File: config.mk
export PLATFORM = asap7
export DESIGN_NAME = dphy_lane_hs_seq_flat
export DESIGN_NICKNAME = d
export VERILOG_FILES = /design/src/rtl/dphy_pkg.sv /design/src/rtl/dphy_lane_hs_seq_if.sv /design/src/rtl/dphy_seq_timer.sv /design/src/rtl/dphy_lane_hs_seq.sv /design/src/flat_wrapper.sv
export SDC_FILE = /design/constraint.sdc
export NUM_CORES = 1
export LEC_CHECK = 0
export ABC_AREA = 1
export BUFFER_PORTS_ARGS = -buffer_cell BUFx2_ASAP7_75t_R
export CORE_UTILIZATION = 57
export CORNER = BC
export CTS_BUF_LIST = BUFx16f_ASAP7_75t_R
export DETAILED_ROUTE_END_ITERATION = 6
export MAX_ROUTING_LAYER = M5
export PLACE_DENSITY = 0.81
export SETUP_SLACK_MARGIN = 50.0
export SLEW_MARGIN = 20
export SYNTH_ARGS = -nofsm -noshare
export SYNTH_HDL_FRONTEND = slang
export SYNTH_SLANG_ARGS = --single-unit
File: constraint.sdc
# times in ps, capacitances in fF
create_clock -name clk_word_i -period 285 [get_ports clk_word_i]
set_input_delay 85.5 -clock clk_word_i [delete_from_list [all_inputs] [get_ports clk_word_i]]
set_output_delay 85.5 -clock clk_word_i [all_outputs]
set_load 0.5 [all_outputs]
File: src/rtl/dphy_pkg.sv
// dphy_pkg: shared state encoding, sync byte and LP pin levels for the D-PHY lane sequencer
package dphy_pkg;
  typedef enum logic [2:0] {IDLE, LPX, PREPARE, HS_ZERO, SYNC, DATA, TRAIL, EXIT} state_e;
  localparam logic [7:0] C_DPHY_SYNC_BYTE = 8'hB8;
  localparam logic [1:0] C_LP11 = 2'b11;
  localparam logic [1:0] C_LP01 = 2'b01;
  localparam logic [1:0] C_LP00 = 2'b00;
endpackage

File: src/rtl/dphy_lane_hs_seq_if.sv
// dphy_lane_hs_seq_if: upstream byte stream (valid/ready with last marker) into the lane sequencer
interface dphy_lane_hs_seq_if;
  logic       valid_i;
  logic [7:0] d_i;
  logic       last_i;
  logic       ready_o;
  modport master (output valid_i, d_i, last_i, input ready_o);
  modport slave (input valid_i, d_i, last_i, output ready_o);
endinterface

File: src/rtl/dphy_seq_timer.sv
// dphy_seq_timer: 8-bit loadable down-counter with zero flag, shared by all timed states
module dphy_seq_timer (
  input  logic       clk_i,
  input  logic       rst_i,
  input  logic       load_i,
  input  logic [7:0] val_i,
  output logic       zero_o
);
  logic [7:0] cnt_q;
  always_ff @(posedge clk_i)
    cnt_q <= rst_i ? 8'd0 : load_i ? val_i : cnt_q - 8'(cnt_q != 8'd0);
  assign zero_o = cnt_q == 8'd0;
endmodule

File: src/rtl/dphy_lane_hs_seq.sv
// dphy_lane_hs_seq: D-PHY lane LP->HS->LP burst sequencer; DPHY_LANE_SEQ_STATS_EN adds burst/underrun counters
module dphy_lane_hs_seq
  import dphy_pkg::*;
#(
  parameter int g_t_lpx        = 4,
  parameter int g_t_hs_prepare = 3,
  parameter int g_t_hs_zero    = 6,
  parameter int g_t_hs_trail   = 4,
  parameter int g_t_hs_exit    = 8
) (
  input  logic       clk_word_i,
  input  logic       rst_i,
  dphy_lane_hs_seq_if.slave up,
  output logic [7:0] hs_d_o,
  output logic       hs_tristate_o,
  output logic       lp_p_o,
  output logic       lp_n_o,
  output logic       busy_o,
  output logic       underrun_o
`ifdef DPHY_LANE_SEQ_STATS_EN
  ,
  output logic [15:0] burst_cnt_o,
  output logic [7:0]  underrun_cnt_o
`endif
);
  localparam logic [2:0] S_IDLE    = IDLE;
  localparam logic [2:0] S_LPX     = LPX;
  localparam logic [2:0] S_PREPARE = PREPARE;
  localparam logic [2:0] S_HS_ZERO = HS_ZERO;
  localparam logic [2:0] S_SYNC    = SYNC;
  localparam logic [2:0] S_DATA    = DATA;
  localparam logic [2:0] S_TRAIL   = TRAIL;
  localparam logic [2:0] S_EXIT    = EXIT;
  logic [2:0] state_q, state_d;
  logic [7:0] hs_d_q, hs_d_d, tmr_val;
  logic [1:0] lp_q, lp_d;
  logic ready_q, ready_d, tri_q, tri_d, busy_q, busy_d, und_q, und_d, tmr_zero;
  dphy_seq_timer u_timer (
    .clk_i  (clk_word_i),
    .rst_i  (rst_i),
    .load_i (state_d != state_q),
    .val_i  (tmr_val),
    .zero_o (tmr_zero)
  );
  always_comb begin
    state_d = state_q;
    case (state_q)
      S_IDLE:    state_d = up.valid_i ? S_LPX : S_IDLE;
      S_LPX:     state_d = tmr_zero ? S_PREPARE : S_LPX;
      S_PREPARE: state_d = tmr_zero ? S_HS_ZERO : S_PREPARE;
      S_HS_ZERO: state_d = tmr_zero ? S_SYNC : S_HS_ZERO;
      S_SYNC, S_DATA: state_d = ready_q && up.valid_i ? S_DATA : S_TRAIL;
      S_TRAIL:   state_d = tmr_zero ? S_EXIT : S_TRAIL;
      default:   state_d = tmr_zero ? S_IDLE : S_EXIT;
    endcase
  end
  // DATA is only ever entered on a transfer, so d_i is always the byte to show next
  always_comb begin
    tmr_val = state_d == S_LPX     ? 8'(g_t_lpx - 1) :
              state_d == S_PREPARE ? 8'(g_t_hs_prepare - 1) :
              state_d == S_HS_ZERO ? 8'(g_t_hs_zero - 1) :
              state_d == S_TRAIL   ? 8'(g_t_hs_trail - 1) :
              state_d == S_EXIT    ? 8'(g_t_hs_exit - 1) : 8'd0;
    ready_d = state_d == S_SYNC || (state_d == S_DATA && !up.last_i);
    hs_d_d  = state_d == S_SYNC  ? C_DPHY_SYNC_BYTE :
              state_d == S_DATA  ? up.d_i :
              state_d == S_TRAIL ? (state_q == S_TRAIL ? hs_d_q : {8{~hs_d_q[7]}}) : 8'h00;
    tri_d   = state_d inside {S_IDLE, S_LPX, S_PREPARE, S_EXIT};
    lp_d    = state_d == S_LPX ? C_LP01 : state_d inside {S_IDLE, S_EXIT} ? C_LP11 : C_LP00;
    busy_d  = state_d != S_IDLE;
    und_d   = ready_q && !up.valid_i;
  end
  always_ff @(posedge clk_word_i) begin
    if (rst_i) begin
      state_q <= S_IDLE;
      ready_q <= 1'b0;
      hs_d_q  <= 8'h00;
      tri_q   <= 1'b1;
      lp_q    <= C_LP11;
      busy_q  <= 1'b0;
      und_q   <= 1'b0;
    end else begin
      state_q <= state_d;
      ready_q <= ready_d;
      hs_d_q  <= hs_d_d;
      tri_q   <= tri_d;
      lp_q    <= lp_d;
      busy_q  <= busy_d;
      und_q   <= und_d;
    end
  end
  assign up.ready_o      = ready_q;
  assign hs_d_o          = hs_d_q;
  assign hs_tristate_o   = tri_q;
  assign {lp_p_o, lp_n_o} = lp_q;
  assign busy_o          = busy_q;
  assign underrun_o      = und_q;
`ifdef DPHY_LANE_SEQ_STATS_EN
  logic [15:0] burst_cnt_q;
  logic [7:0]  und_cnt_q;
  always_ff @(posedge clk_word_i) begin
    if (rst_i) begin
      burst_cnt_q <= 16'd0;
      und_cnt_q   <= 8'd0;
    end else begin
      if (state_q == S_SYNC && state_d == S_DATA) burst_cnt_q <= burst_cnt_q + 16'd1;
      if (und_d && und_cnt_q != 8'hFF) und_cnt_q <= und_cnt_q + 8'd1;
    end
  end
  assign burst_cnt_o    = burst_cnt_q;
  assign underrun_cnt_o = und_cnt_q;
`endif
endmodule

File: src/flat_wrapper.sv
// flat-port wrapper written by rule: the top's interface ports become plain ports
module dphy_lane_hs_seq_flat import dphy_pkg::*;
#(
  parameter int g_t_lpx        = 4,
  parameter int g_t_hs_prepare = 3,
  parameter int g_t_hs_zero    = 6,
  parameter int g_t_hs_trail   = 4,
  parameter int g_t_hs_exit    = 8
)
  (clk_word_i, rst_i, hs_d_o, hs_tristate_o, lp_p_o, lp_n_o, busy_o, underrun_o, up_valid_i, up_d_i, up_last_i, up_ready_o);
  dphy_lane_hs_seq_if up_i ();
  input  logic clk_word_i;
  input  logic rst_i;
  output logic [7:0] hs_d_o;
  output logic hs_tristate_o;
  output logic lp_p_o;
  output logic lp_n_o;
  output logic busy_o;
  output logic underrun_o;
  input wire logic [$bits(up_i.valid_i)-1:0] up_valid_i;
  input wire logic [$bits(up_i.d_i)-1:0] up_d_i;
  input wire logic [$bits(up_i.last_i)-1:0] up_last_i;
  output wire logic [$bits(up_i.ready_o)-1:0] up_ready_o;
  assign up_i.valid_i = up_valid_i;
  assign up_i.d_i = up_d_i;
  assign up_i.last_i = up_last_i;
  assign up_ready_o = up_i.ready_o;
  dphy_lane_hs_seq #(.g_t_lpx(g_t_lpx), .g_t_hs_prepare(g_t_hs_prepare), .g_t_hs_zero(g_t_hs_zero), .g_t_hs_trail(g_t_hs_trail), .g_t_hs_exit(g_t_hs_exit)) u_core (.clk_word_i(clk_word_i), .rst_i(rst_i), .up(up_i), .hs_d_o(hs_d_o), .hs_tristate_o(hs_tristate_o), .lp_p_o(lp_p_o), .lp_n_o(lp_n_o), .busy_o(busy_o), .underrun_o(underrun_o));
endmodule
After elaboration in Yosys (flattened, before gate mapping)
Index checks and enable logic that the tools add are counted.

Register bits after elaboration: 25. Input bits: 12. Output and inout bits: 14. Word-level logic and storage cells: 64.

Add/sub/neg operators: 1. Equal/unequal tests: 16. Multiplexer cells: 20. Bitwise logic cells: 1. Reductions and logical operators: 16.

Operators with widths (count): 8-bit two-way mux (9); 3-bit equality test, second input constant (7); 3-bit case mux with 6 select lines (1); 3-bit by 2-bit equality test with 1-bit output, second input constant (4); 3-bit two-way mux (3); 8-bit logical NOT (1); 2-bit two-way mux (4); 8-bit nonzero test (1); 8-bit by 1-bit subtractor with 8-bit output (1); 3-bit by 1-bit equality test with 1-bit output, second input constant (2); 3-bit logical NOT (2); 2-bit OR reduction (3); 4-bit inequality test, second input constant (1); 4-bit nonzero test (1); 1-bit logical AND (3); 1-bit two-way mux (3); 3-bit inequality test (1); 3-bit inequality test, second input constant (1); 3-bit nonzero test (1); 1-bit logical NOT (2); 2-bit nonzero test (1); 1-bit logical OR (1); 1-bit inverter (1).

Depth between registers and ports, before layout
Gate-level depths: netlist of the first run.

Word-level depth: 10. Depth in mapped cells: 11. Mapped depth without buffers: 11.

Modules after synthesis
A second synthesis of the first run with hierarchy kept.

Cell total of the unflattened synthesis: 193. Area, all modules: 23.926 um^2.

Modules (own cells, without submodules): dphy_lane_hs_seq (instances 1, cells an instance 134, area each 15.907 um^2, sequential area each 4.957 um^2); dphy_seq_timer (instances 1, cells an instance 59, area each 8.019 um^2, sequential area each 2.333 um^2).

Worst setup path after synthesis of the first run
Ideal clock, no wire load.

Path type: input -> register. Start: input up_valid_i. End: register u_core.hs_d_q[3], in the netlist u_core.hs_d_o[3]. Setup time: 15.4 ps. Arrival: 225.1 ps. Data required time: 269.6 ps. Setup slack: 44.5 ps. Stages: 9. Buffers on the path: 0. Cell sequence: NAND2x2 > NOR2x2 > NOR2x2 > OAI21x1 > NOR2x2 > NAND3x2 > OAI21x1 > NOR2x1 > NOR2x1.

Word-level cells in the longest chain between the ends: 7. Elaborated cells between the ends (all ways): 11. Classes of those cells: eq/ne: 4; mux: 6; reduce/logical: 1.

Ends and longest elaborated chain: from (decl) (line flat_wrapper.sv:20) `input wire logic [$bits(up_i.valid_i)-1:0] up_valid_i;`; 1-bit logical AND (line dphy_lane_hs_seq.sv:52) `S_SYNC, S_DATA: state_d = ready_q && up.valid_i ? S_DATA : S_TRAIL;`; 2-bit two-way mux (line dphy_lane_hs_seq.sv:52); 3-bit case mux with 6 select lines (*) (line dphy_lane_hs_seq.sv:47) `case (state_q)`; 3-bit equality test (line dphy_lane_hs_seq.sv:67) `state_d == S_TRAIL ? (state_q == S_TRAIL ? hs_d_q : {8{~hs_d_q[7]}}) : 8'h00;`; 8-bit two-way mux (line dphy_lane_hs_seq.sv:67); 8-bit two-way mux (line dphy_lane_hs_seq.sv:66) `state_d == S_DATA ? up.d_i :`; 8-bit two-way mux (line dphy_lane_hs_seq.sv:65) `hs_d_d = state_d == S_SYNC ? C_DPHY_SYNC_BYTE :`; to (signal assigned) (line dphy_lane_hs_seq.sv:85) `hs_d_q <= hs_d_d;`; to (decl) (line dphy_lane_hs_seq.sv:35) `logic [7:0] hs_d_q, hs_d_d, tmr_val;`.

Mark *: on every way between the ends. The rest lies on a longest branch, timed or not. A chain may end at the register's enable or synchronous reset.

Final worst setup path of the first run
Start: input up_valid_i. End: register u_core.hs_d_q[5], in the netlist u_core.hs_d_o[5].

Same word-level chain as after synthesis.

==> run metrics, run 1 <==
outcome=finished, final reports clean; # rows=23; reg2reg setup slack=58 ps; setup bufs post-CTS=0; Worst setup EP type=flop; TritonCTS Sinks=25; hold path endpoint=u_core.underrun_o; CTS Buf Count=3; post-synthesis area per instance=0.1257 um2; grt ovf=0; die area=69.16 um2; GPL Wtd Cong=0.5514; Hold Worst Slack=44.33 ps; # IOs=26; Worst setup SP type=input port; max cap viols=0; Seq. cell area=7.319 um2; drt via density=5.361; clock root cell=BUFx16f; Setup Viol. Count Final=0; ANT nets after route=0; commonest non-fill, non-tap cell in the layout=NOR2x1; share of layout cells above drive strength 1=33.97%; first-pass GRT wire length=612 um; die height=8.316 um; final hold violations=0; Fillers=202; final instance area=26.90 um2; Synth Register Bits=25; number of port buffers=25; Synth warnings=1; final setup margin=56.96 ps; Max Fclk=4385 MHz; unrepaired setup endpoints after global routing=no; Via Count=1,367; Leak=17.13 nW; H-Tree Depth=1; Hold Crit Start=u_core.up.ready_o; WL/cell=1.322 um; CTS resizes=0; P per Cell Area=27,330 nW/um2; clock transition at the registers of the reported paths=9 ps; Max FO, Critical Path=9; Pre-antenna DRT Iters=2; ys flop type=DFFHQNx1; sequential-to-total area share from yosys stat=32.05%; Slew Limit Fails=0; Syn Inst Count=181; Layout area overhead=18.27%; CTS tree=done; Final Cycle Share=80.01%; Post-Syn Area=22.75 um2; largest net degree at the start of global routing=15; final wirelength=337 um; Area after DPL=25.85 um2; DR iter-0 viols=35; CP Class=in -> reg; multi-input logic area=13.82 um2; WP data required=304 ps; hold-fix buffers at CTS=0; Critical Path AT=247 ps; Starting Density=58.47%; Worst R2R Path Depth=9; min-delay worst type=reg -> reg; worst slew pin tran=55.21 ps; Tot GR Track Use=9.074%; skew final=1.423 ps; Clock Tree Buf Depth=2; Nets=222; synth unique cells=23; Max transition margin=82.75%; DP Wirelength=295.4 um; Max IR drop VDD=9150 uV; leading cell types in the layout, fill and taps excluded=NOR2x1 (33), BUFx2 (25), INVx1 (24); ys async rst share=0%; Crit Reg-Reg Endpoint=u_core.hs_d_o[5]; Mapped Nets=193; core footprint=38.90 um2; vias in the first global route=1,444; reg-to-reg critical path startpoint=u_core.u_timer.cnt_q[4]; worst hold stages=2; post-layout minimum cycle time=228.0 ps; setup TNS=0 ps; Die X=8.316 um; ANT cells=0; DRC viols=0; Place WS=23.03 ps; worst skew pair latency=29 ps
-- cells by family (layout without fill, tap and decap cells) --
group	after synthesis	after routing	share of synthesized area [%]
compound gates	33	33	16.22
flops	25	25	32.05
buf+inv	32	60	7.179
simple gates	85	85	40.32
xor+xnor	6	6	4.231
-- layer usage --
| metal | global-route usage, % | vias up | wire length [um] |
|---|---|---|---|
| M7 | - | - | 0 |
| M6 | - | 0 | 0 |
| M5 | 2.755 | 0 | 15 |
| M4 | 1.768 | 18 | 16 |
| M3 | 14.34 | 49 | 171 |
| M2 | 14.91 | 693 | 134 |
| M1 | - | 607 | - |
-- final cells by class --
cell class,instances,share of cell area (%)
Timing Repair Buffer,27,7.425
Inverter,29,5.203
Clock inverter,1,0.2168
Multi-Input combinational cell,124,51.38
Tap cell,46,4.986
Clock buffer,3,3.577
Sequential cell,25,27.21
-- report_power, final --
| group | switching [W] | internal (W) | leakage, nW |
|---|---|---|---|
| logic | 0.000224 | 0.000151 | 12.0 |
| registers | 0.0000267 | 0.000187 | 4.08 |
| clock network | 0.0000492 | 0.0000974 | 1.01 |
-- per-stage QoR --
step | power [W] | utilization, % | instances
2_1_floorplan | 0.0005571 | - | 181
3_3_place_gp | 0.0005884 | 66.45 | 251
3_5_place_dp | 0.0005931 | 66.45 | 251
4_1_cts | 0.0007393 | 69.08 | 255
5_1_grt | 0.0007581 | 69.15 | 255
6_report | 0.0007351 | 69.15 | 255
-- sequential cells by signal, indices dropped and copies added (netlist names) --
name	count
u_core.hs_d_o	8
u_core.u_timer.cnt_q	8
u_core.state_q	3
u_core.lp_q	2
u_core.busy_o	1
u_core.hs_tristate_o	1
u_core.underrun_o	1
u_core.up.ready_o	1
-- worst max-delay path: stages --
cell	delay (ps)
BUFx2	15
NAND2x1	10
NOR2x1	17
NOR2x2	10
OAI21x1	12
NOR2x2	23
NAND3x2	20
OAI21x1	23
NOR2x1	16
NOR2x1	9
-- cells in the mapped netlist, drive strengths merged, types with 2 or more instances --
| library cell | count | area share (%) |
|---|---|---|
| AND3 | 2 | 0.77 |
| BUF | 3 | 1.0 |
| AOI21 | 3 | 1.5 |
| OA21 | 3 | 1.3 |
| NOR2 | 41 | 18 |
| AND2 | 6 | 2.3 |
| NAND3 | 6 | 5.4 |
| NAND2 | 27 | 12 |
| AO21 | 4 | 1.5 |
| OAI21 | 23 | 12 |
| XOR2 | 5 | 3.5 |
| INV | 29 | 6.2 |
| DFFHQN | 25 | 32 |
-- how the worst max path moves through the flow --
| stage | startpoint | slack, ps | cells after the start | endpoint |
|---|---|---|---|---|
| 3_5_place_dp | up_valid_i | 23 | 10 | u_core.hs_d_o[5] |
| 6_report | up_valid_i | 57 | 10 | u_core.hs_d_o[5] |
| 4_1_cts | u_core.state_q[2] | 54 | 10 | u_core.hs_d_o[0] |
| 2_1_floorplan | up_valid_i | 45 | 9 | u_core.hs_d_o[3] |
| 5_1_grt | u_core.state_q[2] | 51 | 10 | u_core.hs_d_o[0] |
| 3_3_place_gp | up_valid_i | 26 | 10 | u_core.hs_d_o[3] |
Power figures use the tool's default switching activity.
==> run 2: changes to the inputs <==
Settings changed: ABC_AREA 1 to 0, CORE_UTILIZATION 57 to 51, PLACE_DENSITY 0.81 to 0.77.
Clock period 285 ps to 200 ps, I/O delays scaled along.
==> run 2 against run 1 <==
Sequential share of layout area down 0.36 points; cell area up 1.4%; global-route usage up 1.2 points; non-clock buffer count up 26; core utilization up 4.8 points; synthesized cell count down 18%; sequential cell count unchanged; critical path type is now reg -> reg; critical endpoint is now u_core.u_timer.cnt_q[0].
==> run metrics, run 2 <==
post-synth top area cell=DFFHQNx1; Starting Density=54.35%; Max IR drop VDD=11,270 uV; DP Wirelength=267.2 um; post-synthesis area per instance=0.1345 um2; first-pass GRT wire length=684 um; switching share of power=32.48%; P per Cell Area=31,940 nW/um2; Crit Reg-Reg Endpoint=u_core.u_timer.cnt_q[0]; clock network power share=24.3%; number of port buffers=25; ANT cells=0; Post-Place Cells=223; unrepaired setup endpoints after global routing=yes; ANT nets after route=0; CTS tree=done; commonest non-fill, non-tap cell in the layout=BUFx3; clock root cell=BUFx16f; core footprint=36.89 um2; sequential-to-total area share from yosys stat=36.36%; DRC viols=0; post-layout minimum cycle time=175.7 ps; WP data required=221 ps; worst hold stages=1; sequential share of power=29.3%; final wirelength=415 um; H-Tree Depth=1; drt via density=6.653; Yosys top cell area share=36.36%; Setup Viol. Count Final=0; hold path endpoint=u_core.hs_d_o[0]; Final Cycle Share=87.87%; Hold Crit Start=u_core.hs_d_o[0]; setup TNS=0 ps; Worst setup SP type=flop; Mapped Nets=161; Worst setup EP type=flop; die height=8.269 um; grt ovf=0; share of layout cells above drive strength 1=49.75%; # IOs=26; Post-Syn Area=20.05 um2; clock transition at the registers of the reported paths=9 ps; M4 Wirelength=40 um; worst skew pair latency=29 ps; Pint=0.0005880 W; ys flop type=DFFHQNx1; reg-to-reg critical path startpoint=u_core.u_timer.cnt_q[3]; vias in the first global route=1,489; Via Count=1,630; max cap viols=0; Synth Register Bits=25; CTS Buf Count=3; Slew Limit Fails=0; largest cells by area after synthesis=DFFHQNx1 (36%), AOI221x1 (9.2%), INVx1 (5.5%); Hold Worst Slack=42.85 ps; CP Class=reg -> reg; TritonCTS Sinks=25; ys async rst share=0%; WL M2=153 um; Syn Inst Count=149; switching power=0.0002828 W; Nets=214; skew final=1.369 ps; outcome=finished, final reports clean; min-delay worst type=reg -> reg; Post-Layout Cell Count=245; die area=68.38 um2; largest net degree at the start of global routing=15; Worst R2R Path Depth=5; Max Fclk=5690 MHz; synth unique cells=30; Leak=18.60 nW; proportion of power drawn by combinational gates=46.5%; # rows=22; Tot GR Track Use=10.28%; top cells by count, synth=DFFHQNx1 (25), INVx1 (25), NAND2x1 (11); final hold violations=0; leading cell types in the layout, fill and taps excluded=BUFx3 (33), DFFHQNx1 (23), INVx1 (21); hold-fix buffers at CTS=0; Die X=8.269 um; worst slew pin tran=46.91 ps; Critical Path AT=196 ps; DR iter-0 viols=49; reg2reg setup slack=24 ps; Clock Tree Buf Depth=2; Max FO, Critical Path=6; GPL Wtd Cong=0.5530; WL/cell=1.694 um; routed wl M3=202 um; Max transition margin=85.34%; Layout area overhead=36.00%; Pre-antenna DRT Iters=2; Synth warnings=1
[run 2: changes by cell type after synthesis, sizes merged, moves of 3 or more]
cell / change
NOR2: -33
OAI21: -21
NAND2: -16
AOI221: +9
OA211: +9
NAND3: -5
OR3: +5
AO21: +4
AOI211: +4
INV: -4
XOR2: -4
AND2: +3
AND5: +3
BUF: +3
[run 2: critical path, cell delays in order (launching register included)]
cell	delay (ps)
DFFHQNx1	46
AND5x2	40
AND2x4	20
OA31x2	20
AO221x1	20
OA211x2	20
[run 2: area by class of cell]
cell class,count,area (um2)
clock inverters,1,0.05832
inverters,25,1.152
fillers,168,9.623
clock buffers,3,0.9623
flip-flops and latches,25,7.319
multi-input cells,94,12.03
repair buffers,53,4.461
well taps,44,1.283
[run 2: timing repair]
action	4_1_cts	5_1_grt
setup endpoints to repair	28	32
resized for setup	15	8
gates cloned	1	0
setup buffers	12	5
pin swaps	13	6
[run 2: power by group through the flow]
| stage | clock, W | combinational [W] | sequential, W |
|---|---|---|---|
| after global placement | 0 | 0.000331 | 0.000261 |
| after global routing | 0.000216 | 0.000419 | 0.000256 |
| after CTS | 0.000210 | 0.000396 | 0.000255 |
| after floorplan | 0 | 0.000291 | 0.000261 |
| after detailed placement | 0 | 0.000332 | 0.000262 |
| final | 0.000211 | 0.000405 | 0.000255 |
[run 2: through the flow]
stage / instance area (um2) / power, W / worst slack (ps) / utilization (%)
5_1_grt: 27.26 / 0.0008906 / 21.01 / 73.91
4_1_cts: 26.55 / 0.0008612 / 26.43 / 71.98
2_1_floorplan: 20.30 / 0.0005515 / 18.53 / -
3_3_place_gp: 23.81 / 0.0005922 / 4.524 / 64.55
6_report: 27.26 / 0.0008709 / 24.27 / 73.91
3_5_place_dp: 23.81 / 0.0005933 / 2.543 / 64.55
[run 2: layer usage]
layer  vias up  global-route usage (%)  share of wire (%)
M7           -                       -                  0
M6           0                       -                  0
M5           0                   3.222                4.3
M4          21                   1.904                9.6
M3         120                   15.73                 49
M2         853                   17.48                 37
M1         636                       -                  -
[run 2: worst max path at each step]
stage / slack (ps) / depth (start not counted) / end / startpoint
floorplan: 19 / 6 / u_core.u_timer.cnt_q[0] / u_core.u_timer.cnt_q[1]
global placement: 5 / 6 / u_core.u_timer.cnt_q[0] / up_valid_i
detailed placement: 3 / 6 / u_core.u_timer.cnt_q[5] / up_valid_i
CTS: 26 / 5 / u_core.u_timer.cnt_q[0] / u_core.u_timer.cnt_q[3]
global route: 21 / 5 / u_core.u_timer.cnt_q[2] / u_core.u_timer.cnt_q[3]
finish: 24 / 5 / u_core.u_timer.cnt_q[0] / u_core.u_timer.cnt_q[3]
[run 2: cell families after synthesis]
family          Yosys count  share of synthesized area [%]
compound gates           44                          30.62
xor+xnor                  3                          2.400
buf+inv                  31                          7.927
flops                    25                          36.36
simple gates             46                          22.69
==> run 3: changes to the inputs <==
Settings changed: CORE_UTILIZATION 51 to 44, PLACE_DENSITY 0.77 to 0.69.
==> run 3 against run 2 <==
Routed wire length grew 1.7%; worst setup slack improved by 1.3 ps; clock power hardly changed; power down 0.72%; count of clock-buffer cells in the layout unchanged; combinational power decreased by 3%; sequential cell count unchanged; via count is 0.49% lower; first-iteration DRC count shrank 14%; clock skew up 0.71 ps; critical path type unchanged.
==> run metrics, run 3 (synthesis gave the netlist of run 2 again) <==
sequential share of power=30.2%; Final Util=63.74%; leading cell types in the layout, fill and taps excluded=BUFx3 (39), DFFHQNx1 (21), INVx1 (20); number of port buffers=25; Leak=19.48 nW; vias in the first global route=1,482; post-layout minimum cycle time=174.4 ps; DR iter-0 viols=42; Critical Path AT=197 ps; worst slew pin tran=38.86 ps; H-Tree Depth=1; Crit Reg-Reg Endpoint=u_core.u_timer.cnt_q[0]; WL/cell=1.661 um; reg2reg setup slack=26 ps; clock network power share=24.3%; Clock Tree Buf Depth=2; Max FO, Critical Path=5; CTS Buf Count=3; Power Total=0.0008646 W; Die X=8.750 um; TritonCTS Sinks=25; min-delay worst type=reg -> reg; largest net degree at the start of global routing=15; worst skew pair latency=30 ps; Worst setup EP type=flop; first-pass GRT wire length=677 um; Starting Density=46.20%; DRC viols=0; max cap viols=0; die height=8.750 um; worst hold stages=1; clock transition at the registers of the reported paths=9 ps; CTS tree=done; Via Count=1,622; final wirelength=422 um; Pint=0.0005850 W; Setup Viol. Count Final=0; Post-Layout Cell Count=254; Tot GR Track Use=8.945%; outcome=finished, final reports clean; Hold Worst Slack=43.24 ps; P per Cell Area=31,260 nW/um2; DP Wirelength=286.5 um; die area=76.56 um2; Pre-antenna DRT Iters=3; commonest non-fill, non-tap cell in the layout=BUFx3; core footprint=43.39 um2; switching share of power=32.33%; Worst R2R Path Depth=5; Nets=219; Final Cycle Share=87.22%; Hold Crit Start=u_core.u_timer.cnt_q[7]; ANT cells=0; setup TNS=0 ps; share of layout cells above drive strength 1=51.46%; Max Fclk=5732 MHz; GPL Wtd Cong=0.5193; WP data required=222 ps; skew final=2.081 ps; ANT nets after route=0; Max transition margin=87.86%; drt via density=6.386; unrepaired setup endpoints after global routing=yes; Worst setup SP type=flop; grt ovf=0; Slew Limit Fails=0; hold path endpoint=u_core.u_timer.cnt_q[7]; switching power=0.0002796 W; # IOs=26; reg-to-reg critical path startpoint=u_core.u_timer.cnt_q[3]; final hold violations=0; Post-Place Cells=228; CP Class=reg -> reg; clock root cell=BUFx16f; Max IR drop VDD=8752 uV; proportion of power drawn by combinational gates=45.5%; Layout area overhead=37.97%; # rows=24
## run 3: per-stage QoR
stage               area (um2)  worst slack (ps)
finish                   27.66             25.55
global route             27.66             22.29
CTS                      26.75             24.15
detailed placement       24.01             1.974
global placement         24.01             4.178
floorplan                20.30             18.53
## run 3: power by group through the flow
stage / registers (W) / logic (W) / clock network (W)
floorplan: 0.000261 / 0.000291 / 0
global placement: 0.000264 / 0.000334 / 0
detailed placement: 0.000264 / 0.000336 / 0
CTS: 0.000261 / 0.000386 / 0.000212
global route: 0.000262 / 0.000407 / 0.000217
finish: 0.000261 / 0.000393 / 0.000210
## run 3: how the worst max path moves through the flow
stage                                 start                      end  cells past startpoint
global route        u_core.u_timer.cnt_q[3]  u_core.u_timer.cnt_q[2]                      5
finish              u_core.u_timer.cnt_q[3]  u_core.u_timer.cnt_q[0]                      5
detailed placement               up_valid_i  u_core.u_timer.cnt_q[0]                      6
CTS                 u_core.u_timer.cnt_q[4]  u_core.u_timer.cnt_q[0]                      5
global placement                 up_valid_i  u_core.u_timer.cnt_q[4]                      6
floorplan           u_core.u_timer.cnt_q[1]  u_core.u_timer.cnt_q[0]                      6
## run 3: critical path, cell delays in order, from the launching register on
cell and delay, ps:
DFFHQNx1 46, AND5x2 40, AND3x4 26, XNOR2x2 27
NOR2x1 8, OA211x2 19
## run 3: routing by layer
layer	wire, um	global-route usage (%)
M2	154	14.54
M5	28	4.097
M4	30	1.823
M7	0	-
M3	209	13.18
M6	0	-
## run 3: layout make-up
cell class | count | area (um2)
clock buffer | 3 | 0.9623
tap | 48 | 1.400
fill | 209 | 15.73
inverter | 25 | 1.166
multi-input combinational | 94 | 11.78
timing repair buffer | 58 | 4.943
sequential | 25 | 7.348
clock inverter | 1 | 0.05832
## run 3: repair_timing
item                                   4_1_cts  5_1_grt
cloned                                       1        0
resized for setup                           12       10
setup buffers                               13        8
hold buffers                                 0        0
endpoints found under the hold margin        0        0
pin swaps                                   12       10
setup endpoints to repair                   29       33
